[config.mk]
export PLATFORM = ihp-sg13g2
export DESIGN_NAME = avaliador_ritmo
export DESIGN_NICKNAME = d
export VERILOG_FILES = /design/src/rtl/avaliador_ritmo.sv
export SDC_FILE = /design/constraint.sdc
export NUM_CORES = 1
export LEC_CHECK = 0
export BUFFER_PORTS_ARGS = -buffer_cell sg13g2_buf_2
export CAP_MARGIN = 30
export CORE_MARGIN = 18
export CORE_UTILIZATION = 58
export DETAILED_ROUTE_END_ITERATION = 10
export PLACE_DENSITY = 0.79
export SYNTH_ARGS = -nofsm -noshare
export SYNTH_HDL_FRONTEND = slang
export SYNTH_SLANG_ARGS = --single-unit
[constraint.sdc]
create_clock -name clock -period 1.9 [get_ports clock]
set_clock_uncertainty 0.15 [all_clocks]
set_input_delay 0.38 -clock clock [delete_from_list [all_inputs] [get_ports clock]]
set_output_delay 0.38 -clock clock [all_outputs]
set_load 0.02 [all_outputs]
[src/rtl/avaliador_ritmo.sv]
// avaliador_ritmo: step-by-step note and rhythm evaluator for the piano trainer.
// For each score step it checks the played note against the expected one and the
// onset/release timing against the expected duration, emits one registered verdict
// pulse together with avanca, and keeps a saturating error count.
//
// Handshake: there is no valid/ready pair. The control unit pulses inicia for one
// cycle; every verdict is a one-cycle pulse (exactly one of acerto/erro_nota/erro_tempo)
// coincident with a one-cycle avanca, both high only while the FSM is in REGISTRA.
// The score RAM is expected to present the next step on mem_* by the end of CARREGA.
module avaliador_ritmo #(
    parameter int NOTA_W  = 4,
    parameter int TEMPO_W = 4,
    parameter int SUBDIV  = 4,
    parameter int TOL     = 1,
    parameter int ERRO_W  = 3
) (
    input  logic               clock,
    input  logic               reset,
    input  logic               inicia,
    input  logic               tick,
    input  logic [NOTA_W-1:0]  nota_in,
    input  logic [NOTA_W-1:0]  mem_nota,
    input  logic [TEMPO_W-1:0] mem_tempo,
    input  logic               fim_musica,
    output logic               avanca,
    output logic               acerto,
    output logic               erro_nota,
    output logic               erro_tempo,
    output logic [ERRO_W-1:0]  erros,
    output logic               ocupado,
    output logic               concluido,
    output logic [2:0]         db_estado
);

    // Counters must hold the longest hold limit D+TOL+1 for the largest mem_tempo.
    localparam int CNT_W = $clog2(((2**TEMPO_W) - 1) * SUBDIV + TOL + 2);

    localparam logic [CNT_W-1:0]  CNT_MAX  = '1;
    localparam logic [CNT_W-1:0]  TOL_C    = CNT_W'(TOL);
    localparam logic [CNT_W-1:0]  TOL1_C   = CNT_W'(TOL + 1);
    localparam logic [CNT_W-1:0]  SUBDIV_C = CNT_W'(SUBDIV);
    localparam logic [ERRO_W-1:0] ERR_MAX  = '1;

    typedef enum logic [2:0] {
        OCIOSO   = 3'd0,
        ESPERA   = 3'd1,
        SEGURA   = 3'd2,
        REGISTRA = 3'd3,
        CARREGA  = 3'd4,
        FIM      = 3'd5
    } estado_t;

    estado_t            state_q, state_d;
    logic [CNT_W-1:0]   cnt_q, cnt_d;
    logic [CNT_W-1:0]   h_q, h_d;
    logic [ERRO_W-1:0]  erros_q, erros_d;
    logic [NOTA_W-1:0]  nota_prev_q;
    logic               avanca_q, avanca_d;
    logic               acerto_q, acerto_d;
    logic               erro_nota_q, erro_nota_d;
    logic               erro_tempo_q, erro_tempo_d;
    logic               ocupado_q, ocupado_d;
    logic               concluido_q, concluido_d;

    logic [TEMPO_W-1:0] tempo_eff;
    logic [CNT_W-1:0]   d_val;
    logic [CNT_W-1:0]   hold_lim;
    logic [CNT_W-1:0]   cnt_inc;
    logic [CNT_W-1:0]   h_inc;
    logic [CNT_W-1:0]   h_dist;
    logic               onset;
    logic               v_acerto, v_nota, v_tempo;

    // A zero duration is treated as one beat.
    assign tempo_eff = (mem_tempo == '0) ? TEMPO_W'(1) : mem_tempo;
    assign d_val     = CNT_W'(tempo_eff) * SUBDIV_C;
    assign hold_lim  = d_val + TOL1_C;
    // Onset is a 0 -> nonzero transition; a key held across steps never re-triggers.
    assign onset     = (nota_prev_q == '0) && (nota_in != '0);
    assign cnt_inc   = (tick && (cnt_q != CNT_MAX)) ? cnt_q + CNT_W'(1) : cnt_q;
    assign h_inc     = (tick && (h_q != CNT_MAX)) ? h_q + CNT_W'(1) : h_q;
    assign h_dist    = (h_q >= d_val) ? (h_q - d_val) : (d_val - h_q);

    // Next-state, verdict decision and registered-output next values.
    always_comb begin
        state_d      = state_q;
        cnt_d        = cnt_q;
        h_d          = h_q;
        erros_d      = erros_q;
        avanca_d     = 1'b0;
        acerto_d     = 1'b0;
        erro_nota_d  = 1'b0;
        erro_tempo_d = 1'b0;
        v_acerto     = 1'b0;
        v_nota       = 1'b0;
        v_tempo      = 1'b0;

        case (state_q)
            OCIOSO: begin
                state_d = OCIOSO;
            end
            ESPERA: begin
                if (mem_nota != '0) begin
                    // Onset is judged against the pre-tick count.
                    if (onset) begin
                        if ((nota_in == mem_nota) && (cnt_q <= TOL_C)) begin
                            state_d = SEGURA;
                            h_d     = '0;
                        end else begin
                            v_nota = 1'b1;
                        end
                    end else begin
                        cnt_d = cnt_inc;
                        if (cnt_inc >= TOL1_C) v_tempo = 1'b1;
                    end
                end else begin
                    if (onset) begin
                        v_nota = 1'b1;
                    end else begin
                        cnt_d = cnt_inc;
                        if (cnt_inc >= d_val) v_acerto = 1'b1;
                    end
                end
            end
            SEGURA: begin
                // Release and note change are judged against the pre-tick hold count.
                if (nota_in == '0) begin
                    if (h_dist <= TOL_C) v_acerto = 1'b1;
                    else                 v_tempo  = 1'b1;
                end else if (nota_in != mem_nota) begin
                    v_nota = 1'b1;
                end else begin
                    h_d = h_inc;
                    if (h_inc >= hold_lim) v_tempo = 1'b1;
                end
            end
            REGISTRA: begin
                state_d = CARREGA;
            end
            CARREGA: begin
                cnt_d   = '0;
                state_d = fim_musica ? FIM : ESPERA;
            end
            FIM: begin
                state_d = FIM;
            end
            default: begin
                state_d = OCIOSO;
            end
        endcase

        if (v_acerto || v_nota || v_tempo) begin
            state_d      = REGISTRA;
            avanca_d     = 1'b1;
            acerto_d     = v_acerto;
            erro_nota_d  = v_nota;
            erro_tempo_d = v_tempo;
            if ((v_nota || v_tempo) && (erros_q != ERR_MAX)) erros_d = erros_q + ERRO_W'(1);
        end

        // inicia wins over everything: abort the step silently and restart.
        if (inicia) begin
            state_d      = ESPERA;
            cnt_d        = '0;
            h_d          = '0;
            erros_d      = '0;
            avanca_d     = 1'b0;
            acerto_d     = 1'b0;
            erro_nota_d  = 1'b0;
            erro_tempo_d = 1'b0;
        end

        ocupado_d   = (state_d != OCIOSO) && (state_d != FIM);
        concluido_d = (state_d == FIM);
    end

    // State, counters and all outputs registered with asynchronous reset.
    always_ff @(posedge clock or posedge reset) begin
        if (reset) begin
            state_q      <= OCIOSO;
            cnt_q        <= '0;
            h_q          <= '0;
            erros_q      <= '0;
            nota_prev_q  <= '0;
            avanca_q     <= 1'b0;
            acerto_q     <= 1'b0;
            erro_nota_q  <= 1'b0;
            erro_tempo_q <= 1'b0;
            ocupado_q    <= 1'b0;
            concluido_q  <= 1'b0;
        end else begin
            state_q      <= state_d;
            cnt_q        <= cnt_d;
            h_q          <= h_d;
            erros_q      <= erros_d;
            nota_prev_q  <= nota_in;
            avanca_q     <= avanca_d;
            acerto_q     <= acerto_d;
            erro_nota_q  <= erro_nota_d;
            erro_tempo_q <= erro_tempo_d;
            ocupado_q    <= ocupado_d;
            concluido_q  <= concluido_d;
        end
    end

    assign avanca     = avanca_q;
    assign acerto     = acerto_q;
    assign erro_nota  = erro_nota_q;
    assign erro_tempo = erro_tempo_q;
    assign erros      = erros_q;
    assign ocupado    = ocupado_q;
    assign concluido  = concluido_q;
    assign db_estado  = state_q;

endmodule
[ihp-sg13g2_excerpts/config.mk]
# Some lines of ihp-sg13g2/config.mk
# A value set with ?= is a default, which the design's own settings replace.
export DONT_USE_CELLS += \
sg13g2_lgcp_1 \
sg13g2_sighold \
sg13g2_slgcp_1 \
sg13g2_dfrbp_2
export CORE_MARGIN ?= 17.5
export PLACE_DENSITY ?= 0.65
export MIN_ROUTING_LAYER    ?= Metal2
export MAX_ROUTING_LAYER    ?= Metal5
[ihp-sg13g2_excerpts/tech.lef]
# Some lines of ihp-sg13g2/lef/sg13g2_tech.lef
LAYER Metal2
  TYPE ROUTING ;
  DIRECTION VERTICAL ;
  PITCH 0.48 ;
  WIDTH 0.20 ;
END Metal2
LAYER Metal3
  TYPE ROUTING ;
  DIRECTION HORIZONTAL ;
  PITCH 0.42 ;
  WIDTH 0.20 ;
END Metal3
LAYER Metal4
  TYPE ROUTING ;
  DIRECTION VERTICAL ;
  PITCH 0.48 ;
  WIDTH 0.20 ;
END Metal4
LAYER Metal5
  TYPE ROUTING ;
  DIRECTION HORIZONTAL ;
  PITCH 0.42 ;
  WIDTH 0.20 ;
END Metal5
# Some lines of ihp-sg13g2/lef/sg13g2_stdcell.lef
SITE CoreSite
  CLASS CORE ;
  SIZE 0.48 BY 3.78 ;
END CoreSite
[ihp-sg13g2_excerpts/setRC.tcl]
# Some lines of ihp-sg13g2/setRC.tcl
# kohm/um and pF/um, for estimates until the routed wires are extracted.
set_layer_rc -layer Metal2 -resistance 2.53519E-03 -capacitance 1.69121E-04
set_layer_rc -layer Metal3 -resistance 1.54329E-03 -capacitance 1.82832E-04
set_layer_rc -layer Metal4 -resistance 6.31424E-04 -capacitance 1.66454E-04
set_layer_rc -layer Metal5 -resistance 6.84051E-04 -capacitance 8.57431E-05
set_wire_rc -signal -resistance 2.07259E-03 -capacitance 1.73072E-04
set_wire_rc -clock -resistance 2.48603E-03 -capacitance 1.44812E-04
[ihp-sg13g2_excerpts/cells.lib]
/* Parts of the Liberty data used for synthesis and timing (excerpt, values as in the source).
   Cells: for some kinds of gate, the type with the most instances after synthesis (run 1). It also
   covers part of the worst setup path after layout (run 1). Some of that path's arcs have their
   delay table, in full. Where several tables fit an arc's edges, the slowest sets its delay; tables
   that set no delay on this path are left out. Other cells, attributes and tables are omitted. */
/* ihp-sg13g2/lib/sg13g2_stdcell_typ_1p20V_25C.lib */
library (sg13g2_stdcell_typ_1p20V_25C) {
  delay_model : table_lookup;
  capacitive_load_unit (1,pf);
  leakage_power_unit : "1pW";
  time_unit : "1ns";
  voltage_unit : "1V";
  input_threshold_pct_fall : 50;
  input_threshold_pct_rise : 50;
  nom_temperature : 25;
  nom_voltage : 1.2;
  output_threshold_pct_fall : 50;
  output_threshold_pct_rise : 50;
  slew_lower_threshold_pct_fall : 20;
  slew_lower_threshold_pct_rise : 20;
  slew_upper_threshold_pct_fall : 80;
  slew_upper_threshold_pct_rise : 80;
  operating_conditions (sg13g2_stdcell_typ_1p20V_25C) {
    process : 1;
    temperature : 25;
    voltage : 1.2;
  }
  lu_table_template (TIMING_DELAY_7x7ds1) {
    variable_1 : input_net_transition;
    variable_2 : total_output_net_capacitance;
  }
  cell (sg13g2_a21oi_1) {
    area : 9.072;
    cell_leakage_power : 114.477;
    pin (Y) {
      direction : "output";
      function : "!((A1*A2)+B1)";
    }
    pin (A1) {
      direction : "input";
      capacitance : 0.00301392;
    }
    pin (A2) {
      direction : "input";
      capacitance : 0.00304949;
    }
    pin (B1) {
      direction : "input";
      capacitance : 0.00287829;
    }
  }
  cell (sg13g2_and4_1) {
    area : 14.5152;
    pin (X) {
      direction : "output";
      function : "(A*B*C*D)";
      timing () {
        related_pin : "C";
        timing_sense : positive_unate;
        timing_type : combinational;
        cell_rise (TIMING_DELAY_7x7ds1) {
          index_1 ("0.0186, 0.0966, 0.174, 0.3294, 0.6408, 1.263, 2.5074");
          index_2 ("0.001, 0.0234, 0.039, 0.0648, 0.108, 0.18, 0.3");
          values ( \
            "0.135677, 0.218892, 0.264012, 0.336482, 0.456441, 0.65585, 0.988265", \
            "0.163985, 0.247489, 0.292928, 0.36531, 0.48539, 0.684994, 1.01794", \
            "0.185561, 0.270213, 0.315775, 0.388469, 0.508559, 0.708161, 1.04128", \
            "0.219531, 0.307341, 0.353256, 0.42628, 0.546785, 0.74646, 1.07889", \
            "0.270197, 0.363509, 0.410133, 0.483019, 0.603446, 0.803371, 1.13614", \
            "0.337828, 0.445484, 0.495133, 0.56716, 0.688023, 0.887675, 1.21953", \
            "0.431613, 0.562597, 0.6174, 0.694354, 0.817206, 1.01706, 1.35046" \
          );
        }
      }
    }
    pin (A) {
      direction : "input";
      capacitance : 0.00236977;
    }
    pin (B) {
      direction : "input";
      capacitance : 0.00249579;
    }
    pin (C) {
      direction : "input";
      capacitance : 0.00249119;
    }
    pin (D) {
      direction : "input";
      capacitance : 0.00249915;
    }
  }
  cell (sg13g2_dfrbpq_1) {
    area : 48.9888;
    cell_leakage_power : 510.516;
    pin (Q) {
      direction : "output";
      function : "IQ";
    }
    pin (CLK) {
      direction : "input";
      capacitance : 0.00276968;
    }
    pin (D) {
      direction : "input";
      capacitance : 0.00141962;
    }
    pin (RESET_B) {
      direction : "input";
      capacitance : 0.00508666;
    }
    ff (IQ,IQN) {
      clear : "RESET_B'";
      clocked_on : "CLK";
      next_state : "D";
    }
  }
  cell (sg13g2_inv_1) {
    area : 5.4432;
    cell_leakage_power : 63.0032;
    pin (Y) {
      direction : "output";
      function : "!(A)";
    }
    pin (A) {
      direction : "input";
      capacitance : 0.00286745;
    }
  }
  cell (sg13g2_nand3_1) {
    area : 9.072;
    pin (Y) {
      direction : "output";
      function : "!(A*B*C)";
      timing () {
        related_pin : "C";
        timing_sense : negative_unate;
        timing_type : combinational;
        cell_fall (TIMING_DELAY_7x7ds1) {
          index_1 ("0.0186, 0.0966, 0.174, 0.3294, 0.6408, 1.263, 2.5074");
          index_2 ("0.001, 0.0234, 0.039, 0.0648, 0.108, 0.18, 0.3");
          values ( \
            "0.0571511, 0.192513, 0.285443, 0.439264, 0.696317, 1.12471, 1.839", \
            "0.0828929, 0.223763, 0.317191, 0.471129, 0.728545, 1.15743, 1.87152", \
            "0.099889, 0.250183, 0.344842, 0.499122, 0.756678, 1.18554, 1.8998", \
            "0.123249, 0.295429, 0.395541, 0.55316, 0.811579, 1.24064, 1.95658", \
            "0.153729, 0.37037, 0.482429, 0.65214, 0.919915, 1.35218, 2.06685", \
            "0.191117, 0.4857, 0.621321, 0.817591, 1.11162, 1.56554, 2.29138", \
            "0.248953, 0.650458, 0.832689, 1.07665, 1.42319, 1.93123, 2.70611" \
          );
        }
      }
    }
    pin (A) {
      direction : "input";
      capacitance : 0.00287977;
    }
    pin (B) {
      direction : "input";
      capacitance : 0.00300949;
    }
    pin (C) {
      direction : "input";
      capacitance : 0.00297917;
    }
  }
  cell (sg13g2_nor2_1) {
    area : 7.2576;
    cell_leakage_power : 82.9235;
    pin (Y) {
      direction : "output";
      function : "!(A+B)";
    }
    pin (A) {
      direction : "input";
      capacitance : 0.00304068;
    }
    pin (B) {
      direction : "input";
      capacitance : 0.00291906;
    }
  }
  cell (sg13g2_o21ai_1) {
    area : 9.072;
    cell_leakage_power : 126.64;
    pin (Y) {
      direction : "output";
      function : "!((A1+A2)*B1)";
      timing () {
        related_pin : "B1";
        timing_sense : negative_unate;
        timing_type : combinational;
        when : "(!A1 * A2)";
        cell_fall (TIMING_DELAY_7x7ds1) {
          index_1 ("0.0186, 0.0966, 0.174, 0.3294, 0.6408, 1.263, 2.5074");
          index_2 ("0.001, 0.0234, 0.039, 0.0648, 0.108, 0.18, 0.3");
          values ( \
            "0.0305325, 0.125421, 0.189685, 0.295857, 0.473533, 0.769475, 1.2627", \
            "0.0513187, 0.164905, 0.230136, 0.336448, 0.514298, 0.81075, 1.30396", \
            "0.0623565, 0.198658, 0.268314, 0.376429, 0.554242, 0.850408, 1.34397", \
            "0.0764785, 0.250706, 0.332275, 0.450627, 0.633447, 0.929889, 1.42266", \
            "0.0946925, 0.325776, 0.429484, 0.57201, 0.778373, 1.08925, 1.58432", \
            "0.116567, 0.429012, 0.565673, 0.750947, 1.00547, 1.36629, 1.89842", \
            "0.139551, 0.558188, 0.747135, 0.995308, 1.33004, 1.78661, 2.42144" \
          );
        }
      }
    }
    pin (A1) {
      direction : "input";
      capacitance : 0.00337155;
    }
    pin (A2) {
      direction : "input";
      capacitance : 0.0033406;
    }
    pin (B1) {
      direction : "input";
      capacitance : 0.00320963;
    }
  }
}
# Cells and area after synthesis (run 1), for the excerpt's cell types
[synth_cells_by_type] lib_cell="dfrbpq_1" count=28 area_um2=1371.7
[synth_cells_by_type] lib_cell="a21oi_1" count=22 area_um2=199.6
[synth_cells_by_type] lib_cell="nor2_1" count=22 area_um2=159.7
[synth_cells_by_type] lib_cell="inv_1" count=20 area_um2=108.9
[synth_cells_by_type] lib_cell="o21ai_1" count=19 area_um2=172.4
[synth_cells_by_type] lib_cell="nand3_1" count=15 area_um2=136.1
[synth_cells_by_type] lib_cell="and4_1" count=1 area_um2=14.5
[synth_cells_by_type] lib_cell="types not in the excerpt (27)" count=125 area_um2=1436.8
[synth_cells_by_type] lib_cell="all cells" count=252 area_um2=3599.6

# Cell delays on the worst setup path of the routed design (run 1)
# Extracted parasitics: loads include the wires, and delays are computed at the effective capacitance, not at the whole load.
[layout_path_start] path_type="reg2reg" launch_clk_at_ns=0.1944
[layout_path_arcs] lib_cell="dfrbpq_1" arc="CLK->Q" edges="rise->rise" wire_delay_in_ns=0.0000 input_slew_ns=0.0499 load_pF=0.0341 cell_delay_ns=0.2663
[layout_path_arcs] lib_cell="and4_1" arc="C->X" edges="rise->rise" wire_delay_in_ns=0.0006 input_slew_ns=0.1436 load_pF=0.0329 cell_delay_ns=0.2887
[layout_path_arcs] lib_cell="buf_2" arc="A->X" edges="rise->rise" wire_delay_in_ns=0.0003 input_slew_ns=0.1499 load_pF=0.0108 cell_delay_ns=0.1256
[layout_path_arcs] lib_cell="nand3_1" arc="C->Y" edges="rise->fall" wire_delay_in_ns=0.0001 input_slew_ns=0.0381 load_pF=0.0031 cell_delay_ns=0.0765
[layout_path_arcs] lib_cell="a21o_1" arc="A2->X" edges="fall->fall" wire_delay_in_ns=0.0000 input_slew_ns=0.0722 load_pF=0.0036 cell_delay_ns=0.1296
[layout_path_arcs] lib_cell="a221oi_1" arc="A2->Y" edges="fall->rise" wire_delay_in_ns=0.0000 input_slew_ns=0.0319 load_pF=0.0045 cell_delay_ns=0.1554
[layout_path_arcs] lib_cell="o21ai_1" arc="B1->Y" edges="rise->fall" wire_delay_in_ns=0.0000 input_slew_ns=0.1254 load_pF=0.0141 cell_delay_ns=0.1265
[layout_path_arcs] lib_cell="buf_1" arc="A->X" edges="fall->fall" wire_delay_in_ns=0.0002 input_slew_ns=0.1070 load_pF=0.0115 cell_delay_ns=0.1148
[layout_path_arcs] lib_cell="a221oi_1" arc="A1->Y" edges="fall->rise" wire_delay_in_ns=0.0001 input_slew_ns=0.0460 load_pF=0.0038 cell_delay_ns=0.1420
[layout_path_end] arrival_ns=1.6211 required_time_ns=1.7987 path_slack_ns=0.1777

==> key figures, run 1 <==
Run status
  – Outcome: complete, no violations

Power
  – Pwr dens: 313.2 nW/um2
  – Seq pwr share: 68.1%
  – Clock power share: 17.0%
  – Pint: 1.005 mW
  – Sw power: 0.2404 mW
  – Combinational share of power: 14.9%
  – Worst vdd ir: 3585 uV
  – LEAKAGE: 136.8 nW
  – Sw Ratio: 19.31%

STA
  – Hold_ws: 0.1332 ns
  – Pins over their fanout limit: 0
  – Crit share post-route: 90.65%
  – Peak Freq: roughly 580 MHz
  – Worst-Margin Slew: between 0.3 and 0.4 ns
  – Final setup viols: 0
  – Final Slew Violations: 0
  – RSZ-0062 raised after global routing: no
  – Tmin final: 1.722 ns
  – Hold Vio Cnt, Final: 0
  – Worst slew margin: 85.39%

Final layout
  – Commonest non-fill, non-tap cell in the layout: buf_2
  – Layout cell share with drive strength beyond 1: approximately 14%
  – Final Instance Count excl. Fillers: 303
  – Layout area overhead: 10.43%
  – Antenna Cells: 0
  – Most frequent cells in the layout: 31 x buf_2, 28 x dfrbpq_1, 25 x buf_1
  – Final net count: between 300 and 400

Yosys
  – Synth Net Count: between 200 and 300
  – Synth Warn #: 1
  – Post-synth cell types: 34
  – Flops & latches, synth: 28
  – Synth area leaders: dfrbpq_1 38%, a21oi_1 5.5%, o21ai_1 4.8%
  – Seq/Total Area, Yosys: 38.11%
  – Post-Syn Area per Cell: 14.28 um2
  – Synth Instances: 252
  – Mapped cell area: 3600 um2
  – Cell accounting for the most synthesized area: dfrbpq_1
  – Synth top area share: 38.11%

CTS
  – CTS clock-pin slew for the worst setup and hold paths: 0.05 ns
  – Hold-fix buffers at CTS: 0
  – H-tree depth: 2
  – Clock Latency Late Sink: 0.19 ns
  – CTS Root Cell: buf_4
  – Sink Count: 28
  – Post-CTS resize count: 0
  – TritonCTS clock tree: done
  – CTS Buf Count: 5
  – Setup Fix Bufs, Post-CTS: 0
  – Clock buffer depth: 2

Floorplan
  – Die area: 13170 um2
  – Core ar.: approximately 6000 um2
  – # rows: 20
  – Taps Inserted: 0
  – Die Ht: 114.8 um
  – Ports: 29
  – Initial core utilization: 60.86%
  – Die W: 114.8 um

Route
  – Detailed Route Iter0 Violations: roughly 140
  – Routed wire length: 6476 um
  – Routed length per instance: between 20 and 25 um
  – Vias per cell: 6.182
  – Remaining antenna violation count after routing: 0
  – DRC Markers: 0
  – Vias post-DR: 1873
  – 1st-pass router iterations: 4

Setup path
  – Crit path kind: reg2reg
  – Crit path max fanout: 8
  – Crit path DAT: 1.62 ns
  – Worst Setup Start Kind: register
  – Crit. End Element: register
  – Req. time, crit path: 1.80 ns

Worst hold path
  – Hold crit path type: in2reg

GRT
  – Number of antenna violations at the first check in global routing: 0
  – Metal4 global-route usage: 0%
  – Global route overflow: 0
  – Metal3 usage: a little under an eighth
  – Gr busiest metal: Metal2
  – Metal2 usage: between 10% and 20%
  – First-pass GRT wire length: around 11000 um
  – Largest net degree at the start of global routing: 9
  – Total GRT Usage: 7.225%
  – Vias in the first global route: 1874

Placed design
  – Hpwl dp: roughly 5400 um
  – Placed instance count: 298
  – RePlAce Congestion: 0.5191
  – Port Buffers: 28

Flow run
  – Max Cap Viol: 0
==> sequential cells by signal, indices dropped and copies added, names as in the netlist <==
name	cells
acerto	1
avanca	1
cnt_q	6
concluido	1
db_estado	3
erro_nota	1
erro_tempo	1
erros	3
h_q	6
nota_prev_q	4
ocupado	1
==> final cells by class <==
cell class / instances / area (um2)
fillers: 318 / 1940
multi-input cells: 192 / 1929
flip-flops and latches: 28 / 1372
repair buffers: 57 / 486.3
inverters: 21 / 116.1
clock buffers: 5 / 72.58
==> cells by family (layout without fill, tap and decap cells) <==
family,Yosys count,in the layout,share of synthesized area (%)
AOI/OAI and AO/OA,65,65,19.10
DFF,28,28,38.11
muxes,3,3,1.512
xor gates and xnor gates,7,7,2.823
and+or+nand+nor,117,117,30.14
buffers and inverters,32,83,8.317
==> critical path, cell delays in order (launching register included) <==
cell and delay (ns):
dfrbpq_1 0.27, and4_1 0.29, buf_2 0.13, nand3_1 0.08, a21o_1 0.13, a221oi_1 0.16
o21ai_1 0.13, buf_1 0.11, a221oi_1 0.14
==> power by group through the flow <==
stage | Clock (mW) | Sequential [mW] | Combinational, mW
6_report | 0.212 | 0.848 | 0.185
4_1_cts | 0.218 | 0.847 | 0.185
5_1_grt | 0.234 | 0.850 | 0.208
3_5_place_dp | 0 | 0.858 | 0.185
3_3_place_gp | 0 | 0.857 | 0.182
2_1_floorplan | 0 | 0.867 | 0.116
==> layer usage <==
metal / wire (um) / up-vias
Metal5: 0 / -
Metal4: 165 / 0
Metal3: 2837 / 44
Metal2: 3473 / 812
Metal1: - / 1017
==> cell usage after synthesis <==
master / number
or4_2: 1
nand2_1: 13
a221oi_1: 11
nor4_1: 4
buf_8: 5
a21o_1: 8
and4_1: 1
nand2b_1: 13
xnor2_1: 5
xor2_1: 2
nor2b_1: 7
and3_1: 3
buf_4: 3
nor2b_2: 1
nor3_2: 1
o21ai_1: 19
dfrbpq_1: 28
nand3_1: 15
or2_1: 4
nand4_1: 7
inv_1: 20
buf_1: 3
nor3_1: 9
inv_2: 1
nand3b_1: 3
a21oi_1: 22
a22oi_1: 5
nand2_2: 1
mux2_1: 3
nor2_1: 22
and2_1: 7
or4_1: 2
or3_1: 2
or2_2: 1
==> stage by stage <==
stage          setup TNS [ns]  cell area [um2]  util (%)  setup WS (ns)  total power [mW]
6_report                    0             3975     67.21         0.1777             1.245
5_1_grt                     0             3975     67.21        0.07299             1.291
4_1_cts                     0             3975     67.21         0.1846             1.251
3_5_place_dp         -0.01528             3903     65.98       -0.01190             1.043
3_3_place_gp                0             3903     65.98        0.03283             1.039
2_1_floorplan               0             3600         -         0.1152            0.9829
==> final timing paths <==
check	from	to	slack [ns]	depth (start not counted)
max	h_q[0]	erros[0]	0.18	8
min	nota_in[3]	nota_prev_q[3]	0.13	1
max reg2reg	h_q[0]	erros[0]	0.18	8
min reg2reg	cnt_q[0]	cnt_q[0]	0.17	2
max in group asynchronous	reset	cnt_q[1]	0.86	4
min in group asynchronous	reset	erro_tempo	0.35	2
Note: power is estimated with default switching activity, not from simulation.
==> run 2: changes to the inputs <==
Settings changed: BUFFER_PORTS_ARGS -buffer_cell sg13g2_buf_2 to -buffer_cell sg13g2_buf_4.
==> run 2 against run 1 <==
- global-route usage increased by 0.14 points
- non-clock buffer count decreased by 6
- final cell count decreased by 2.0%
- clock power increased by 2%
- core utilization increased by 1.5 points
- power increased by 1.3%
- die area unchanged
- combinational power increased by 5%
- critical path depth increased by 2
- worst hold slack about the same
- critical endpoint unchanged
==> key figures, run 2 (same netlist as run 1, synthesis figures left out) <==
Route
  – Routed length on Metal2: 3499 um (+0.75%)
  – Highest metal used: Metal4
  – DRC Markers: 0 (unchanged)
  – Vias post-DR: 1913 (+2.1%)
  – Detailed Route Iter0 Violations: 146 (+5.8%)
  – Metal3 wire len: 2921 um (+3.0%)
  – Routed wire length: 6623 um (+2.3%)
  – Routed wl Metal4: 202 um (+22%)
  – Vias per cell: 6.441 (+4.2%)
  – Remaining antenna violation count after routing: 0 (unchanged)
  – Routed length per instance: 22.30 um (+4.3%)
  – 1st-pass router iterations: 4 (unchanged)

STA
  – Crit share post-route: 92.27% (+1.6 points)
  – Tmin final: 1.753 ns (+0.03071 ns)
  – Hold Vio Cnt, Final: 0 (unchanged)
  – Hold_ws: 0.1329 ns (-0.0003300 ns)
  – Pins over their fanout limit: 0 (unchanged)
  – Final Slew Violations: 0 (unchanged)
  – Final setup viols: 0 (unchanged)
  – Worst slew margin: 86.96% (+1.6 points)
  – Worst-Margin Slew: 0.3270 ns (-0.03929 ns)
  – RSZ-0062 raised after global routing: no
  – Peak Freq: 570.4 MHz (-1.8%)

Power
  – Pwr dens: 310.6 nW/um2 (-0.84%)
  – Worst vdd ir: 5749 uV (+60%)
  – LEAKAGE: 140.3 nW (+2.5%)

GRT
  – Number of antenna violations at the first check in global routing: 0 (unchanged)
  – Largest net degree at the start of global routing: 9 (unchanged)
  – Global route overflow: 0 (unchanged)
  – Total GRT Usage: 7.369% (+0.14 points)
  – First-pass GRT wire length: 11150 um (+3.8%)
  – Vias in the first global route: 1913 (+2.1%)

Final layout
  – Final core occ: 68.68% (+1.5 points)
  – Commonest non-fill, non-tap cell in the layout: buf_4
  – Most frequent cells in the layout: 33 x buf_4, 28 x dfrbpq_1, 23 x buf_1
  – Antenna Cells: 0 (unchanged)
  – Final Instance Count excl. Fillers: 297 (-2.0%)
  – Top flop regs: cnt_q x6, h_q x6, nota_prev_q x4
  – Layout cell share with drive strength beyond 1: 13.13% (-1.1 points)
  – Layout area overhead: 12.85%
  – Final net count: 316 (-1.9%)

Setup path
  – Crit path max fanout: 7 (-1)
  – R2R setup slack: 0.16 ns (-0.02 ns)
  – Crit. End Element: register
  – Reg2reg start: h_q[2]
  – Crit path from: mem_tempo[3]
  – Crit path DAT: 1.66 ns (+0.04 ns)
  – Worst Setup Start Kind: input pin
  – Crit path kind: in2reg
  – Worst setup path endpoint: erros[0]
  – Worst R2R Path Depth: 8 (unchanged)
  – R2r endpoint: erros[0]
  – Req. time, crit path: 1.80 ns (about the same)

Flow run
  – Max Cap Viol: 0 (unchanged)

CTS
  – H-tree depth: 2 (unchanged)
  – Clock buffer depth: 2 (unchanged)
  – Setup Fix Bufs, Post-CTS: 0 (unchanged)
  – TritonCTS clock tree: done
  – CTS Buf Count: 5 (unchanged)
  – CTS clock-pin slew for the worst setup and hold paths: 0.05 ns (about the same)
  – Post-CTS resize count: 0 (unchanged)
  – Hold-fix buffers at CTS: 0 (unchanged)
  – CTS Root Cell: buf_4
  – Sink Count: 28 (unchanged)
  – Clock Latency Late Sink: 0.20 ns (about the same)

Floorplan
  – Die Ht: 114.8 um (unchanged)
  – Die area: 13170 um2 (unchanged)
  – Taps Inserted: 0 (unchanged)
  – Core ar.: 5915 um2 (unchanged)
  – # rows: 20 (unchanged)
  – Ports: 29 (unchanged)
  – Die W: 114.8 um (unchanged)
  – Initial core utilization: 60.86% (unchanged)

Placed design
  – RePlAce Congestion: 0.5054 (-2.6%)
  – Port Buffers: 28 (unchanged)
  – Hpwl dp: 5424 um (+1.2%)
  – Placed instance count: 292 (-2.0%)

Run status
  – Outcome: complete, no violations

Worst hold path
  – Hold crit path type: in2reg
  – Hold path depth: 1 (unchanged)
run 2: worst min-delay path by stage:
stage / endpoint / slack [ns] / start
after floorplan: cnt_q[0] / 0.13 / cnt_q[0]
after global placement: cnt_q[0] / 0.16 / cnt_q[0]
after detailed placement: cnt_q[0] / 0.16 / cnt_q[0]
after CTS: nota_prev_q[0] / 0.13 / nota_in[0]
after global routing: nota_prev_q[0] / 0.12 / nota_in[0]
final: nota_prev_q[2] / 0.13 / nota_in[2]
run 2: metal layers:
| layer | vias to the layer above | global-route usage [%] |
|---|---|---|
| Metal1 | 1014 | - |
| Metal2 | 844 | 18.64 |
| Metal3 | 55 | 11.67 |
| Metal4 | 0 | 0 |
| Metal5 | - | 0 |
run 2: power breakdown:
| group | switching, mW | total, mW | internal [mW] |
|---|---|---|---|
| Combinational | 0.105 | 0.195 | 0.0899 |
| Sequential | 0.0199 | 0.849 | 0.830 |
| Clock | 0.119 | 0.217 | 0.0975 |
| Total | 0.245 | 1.26 | 1.02 |
run 2: stage by stage:
| step | power [mW] | setup TNS [ns] | instance area [um2] | setup WS [ns] |
|---|---|---|---|---|
| after floorplan | 0.9829 | 0 | 3600 | 0.1152 |
| after global routing | 1.306 | 0 | 4062 | 0.01813 |
| after detailed placement | 1.054 | -0.09946 | 3990 | -0.02798 |
| after global placement | 1.050 | -0.04739 | 3990 | -0.01032 |
| final | 1.262 | 0 | 4062 | 0.1470 |
| after CTS | 1.266 | 0 | 4062 | 0.1717 |
run 2: cell type report:
cell class / instances / area, um2
clock buffers: 5 / 72.58
fillers: 281 / 1853
inverters: 21 / 116.1
multi-input cells: 192 / 1929
flip-flops and latches: 28 / 1372
repair buffers: 51 / 573.4
run 2: worst max-delay path: stages:
cell      delay [ns]
buf_4           0.07
buf_1           0.14
nor2b_1         0.19
and2_1          0.12
mux2_1          0.09
a21o_1          0.10
a21oi_1         0.11
o21ai_1         0.19
nand2b_1        0.12
a221oi_1        0.15
==> run 3: changes to the inputs <==
Settings changed: CORE_UTILIZATION 58 to 50, PLACE_DENSITY 0.79 to 0.69.
==> run 3 against run 2 <==
- maximum frequency rose by 2.0%
- final area decreased by 0.18%
- critical path depth fell by 2
- clock power increased by 2%
- combinational power about the same
- final cell count shrank 0.34%
- critical path type is now reg2reg
- critical endpoint is now erros[1]
==> key figures, run 3 (same netlist as run 1, synthesis figures left out) <==
CTS
  – Post-CTS resize count: 0 (unchanged)
  – Hold-fix buffers at CTS: 0 (unchanged)
  – H-tree depth: 2 (unchanged)
  – Sink Count: 28 (unchanged)
  – CTS clock-pin slew for the worst setup and hold paths: 0.05 ns (about the same)
  – Clock buffer depth: 2 (unchanged)
  – CTS Root Cell: buf_4
  – Setup Fix Bufs, Post-CTS: 0 (unchanged)
  – TritonCTS clock tree: done
  – Clock Latency Late Sink: 0.19 ns (about the same)
  – CTS Buf Count: 5 (unchanged)

Power
  – Seq pwr share: 67.0% (-0.3 points)
  – Combinational share of power: 15.6% (about the same)
  – Pwr dens: 312.4 nW/um2 (+0.58%)
  – Sw Ratio: 19.73% (+0.34 points)
  – LEAKAGE: 200.3 nW (+43%)
  – Sw power: 0.2499 mW (+2.2%)
  – Worst vdd ir: 2220 uV (-61%)
  – Pint: 1.017 mW (about the same)
  – Clock power share: 17.4% (+0.2 points)

Floorplan
  – Core ar.: 7025 um2 (+19%)
  – Die W: 120.9 um (+5.3%)
  – Ports: 29 (unchanged)
  – Die area: 14600 um2 (+11%)
  – Initial core utilization: 51.24% (-9.6 points)
  – Taps Inserted: 0 (unchanged)
  – # rows: 22 (+10%)
  – Die Ht: 120.9 um (+5.3%)

Setup path
  – Crit path max fanout: 8 (+1)
  – Crit path DAT: 1.61 ns (-0.05 ns)
  – Crit. End Element: register
  – Crit path kind: reg2reg
  – Crit path from: h_q[0]
  – Reg2reg start: h_q[0]
  – Worst Setup Start Kind: register
  – Req. time, crit path: 1.80 ns (about the same)

Route
  – Routed wl Metal4: 169 um (-16%)
  – Metal3 wire len: 2911 um (-0.34%)
  – Remaining antenna violation count after routing: 0 (unchanged)
  – Detailed Route Iter0 Violations: 137 (-6.2%)
  – 1st-pass router iterations: 4 (unchanged)
  – Routed length on Metal2: 3758 um (+7.4%)
  – Routed wire length: 6839 um (+3.3%)
  – Routed length per instance: 23.10 um (+3.6%)
  – Vias per cell: 6.358 (-1.3%)
  – Vias post-DR: 1882 (-1.6%)
  – DRC Markers: 0 (unchanged)

STA
  – Pins over their fanout limit: 0 (unchanged)
  – Crit share post-route: 90.46% (-1.8 points)
  – Tmin final: 1.719 ns (-0.03423 ns)
  – Hold Vio Cnt, Final: 0 (unchanged)
  – Worst-Margin Slew: 0.3697 ns (+0.04274 ns)
  – Worst slew margin: 85.25% (-1.7 points)
  – Setup TNS: 0 ns (unchanged)
  – Peak Freq: 581.8 MHz (+2.0%)
  – Fin worst setup slack: 0.1812 ns (+0.03423 ns)
  – Final Slew Violations: 0 (unchanged)
  – Final setup viols: 0 (unchanged)
  – RSZ-0062 raised after global routing: no

Final layout
  – Design area: 4055 um2 (-0.18%)
  – Antenna Cells: 0 (unchanged)
  – Layout cell share with drive strength beyond 1: 13.18% (+0.044 points)
  – Layout area overhead: 12.65%
  – Final net count: 315 (-0.32%)
  – Final Instance Count excl. Fillers: 296 (-0.34%)
  – Filler cells: 413 (+47%)
  – Most frequent cells in the layout: 33 x buf_4, 28 x dfrbpq_1, 22 x nor2_1, 22 x a21oi_1, 22 x buf_1
  – Top flop regs: cnt_q x6, h_q x6, nota_prev_q x4
  – Commonest non-fill, non-tap cell in the layout: buf_4

Worst hold path
  – Hold path start: nota_in[2]
  – Hold crit path type: in2reg

Placed design
  – Hpwl dp: 5513 um (+1.6%)
  – Post-place setup slack: 0.03972 ns (+0.06769 ns)
  – Post-DP Area: 3983 um2 (-0.18%)
  – Port Buffers: 28 (unchanged)
  – RePlAce Congestion: 0.5059 (about the same)
  – Placed instance count: 291 (-0.34%)

GRT
  – First-pass GRT wire length: 11200 um (+0.46%)
  – Number of antenna violations at the first check in global routing: 0 (unchanged)
  – Largest net degree at the start of global routing: 9 (unchanged)
  – Total GRT Usage: 6.664% (-0.70 points)
  – Global route overflow: 0 (unchanged)
  – Vias in the first global route: 1900 (-0.68%)

Run status
  – Outcome: complete, no violations

Flow run
  – Max Cap Viol: 0 (unchanged)
==> run 3: cell types whose count changed in the layout (fill, tap and decap cells not counted), sizes merged <==
cell,before,now
buf,56,55
==> run 3: layer usage <==
metal / global-route usage [%] / vias up / share of wire, %
Metal5: 0 / - / 0
Metal4: 0 / 0 / 2.5
Metal3: 10.35 / 42 / 43
Metal2: 17.10 / 837 / 55
Metal1: - / 1003 / -
==> run 3: power by group through the flow <==
stage | Clock [mW] | Sequential, mW | Combinational [mW]
2_1_floorplan | 0 | 0.867 | 0.116
3_3_place_gp | 0 | 0.859 | 0.195
3_5_place_dp | 0 | 0.859 | 0.198
4_1_cts | 0.227 | 0.847 | 0.199
5_1_grt | 0.245 | 0.851 | 0.217
6_report | 0.221 | 0.848 | 0.198
==> run 3: worst paths after layout <==
check	to	slack, ns	depth (start not counted)
worst max-delay path	erros[1]	0.18	8
worst min-delay path	nota_prev_q[2]	0.13	1
worst max register to register	erros[1]	0.18	8
worst min register to register	cnt_q[0]	0.18	2
max in group asynchronous	nota_prev_q[0]	0.88	3
min in group asynchronous	erros[0]	0.41	2
==> run 3: cell type report <==
type / instances / area, um2 / area share (%)
Timing Repair Buffer: 50 / 566.1 / 13.96
Sequential cell: 28 / 1372 / 33.83
Inverter: 21 / 116.1 / 2.864
Clock buffer: 5 / 72.58 / 1.790
Multi-Input combinational cell: 192 / 1929 / 47.56
==> run 3: stage by stage <==
stage	total power [mW]	hold slack, ns	util (%)
after floorplan	0.9829	0.1340	-
after global placement	1.055	0.1518	56.69
after detailed placement	1.057	0.1618	56.69
after CTS	1.273	0.1278	57.72
after global routing	1.313	0.1170	57.72
final	1.267	0.1346	57.72
==> run 3: critical path, stage by stage, from the launching register on <==
cell and delay [ns]:
dfrbpq_1 0.28, and4_1 0.29, nand2_2 0.09, mux2_1 0.14
a221oi_1 0.16, a221oi_1 0.11, o21ai_1 0.09, nand2b_1 0.11
a221oi_1 0.16
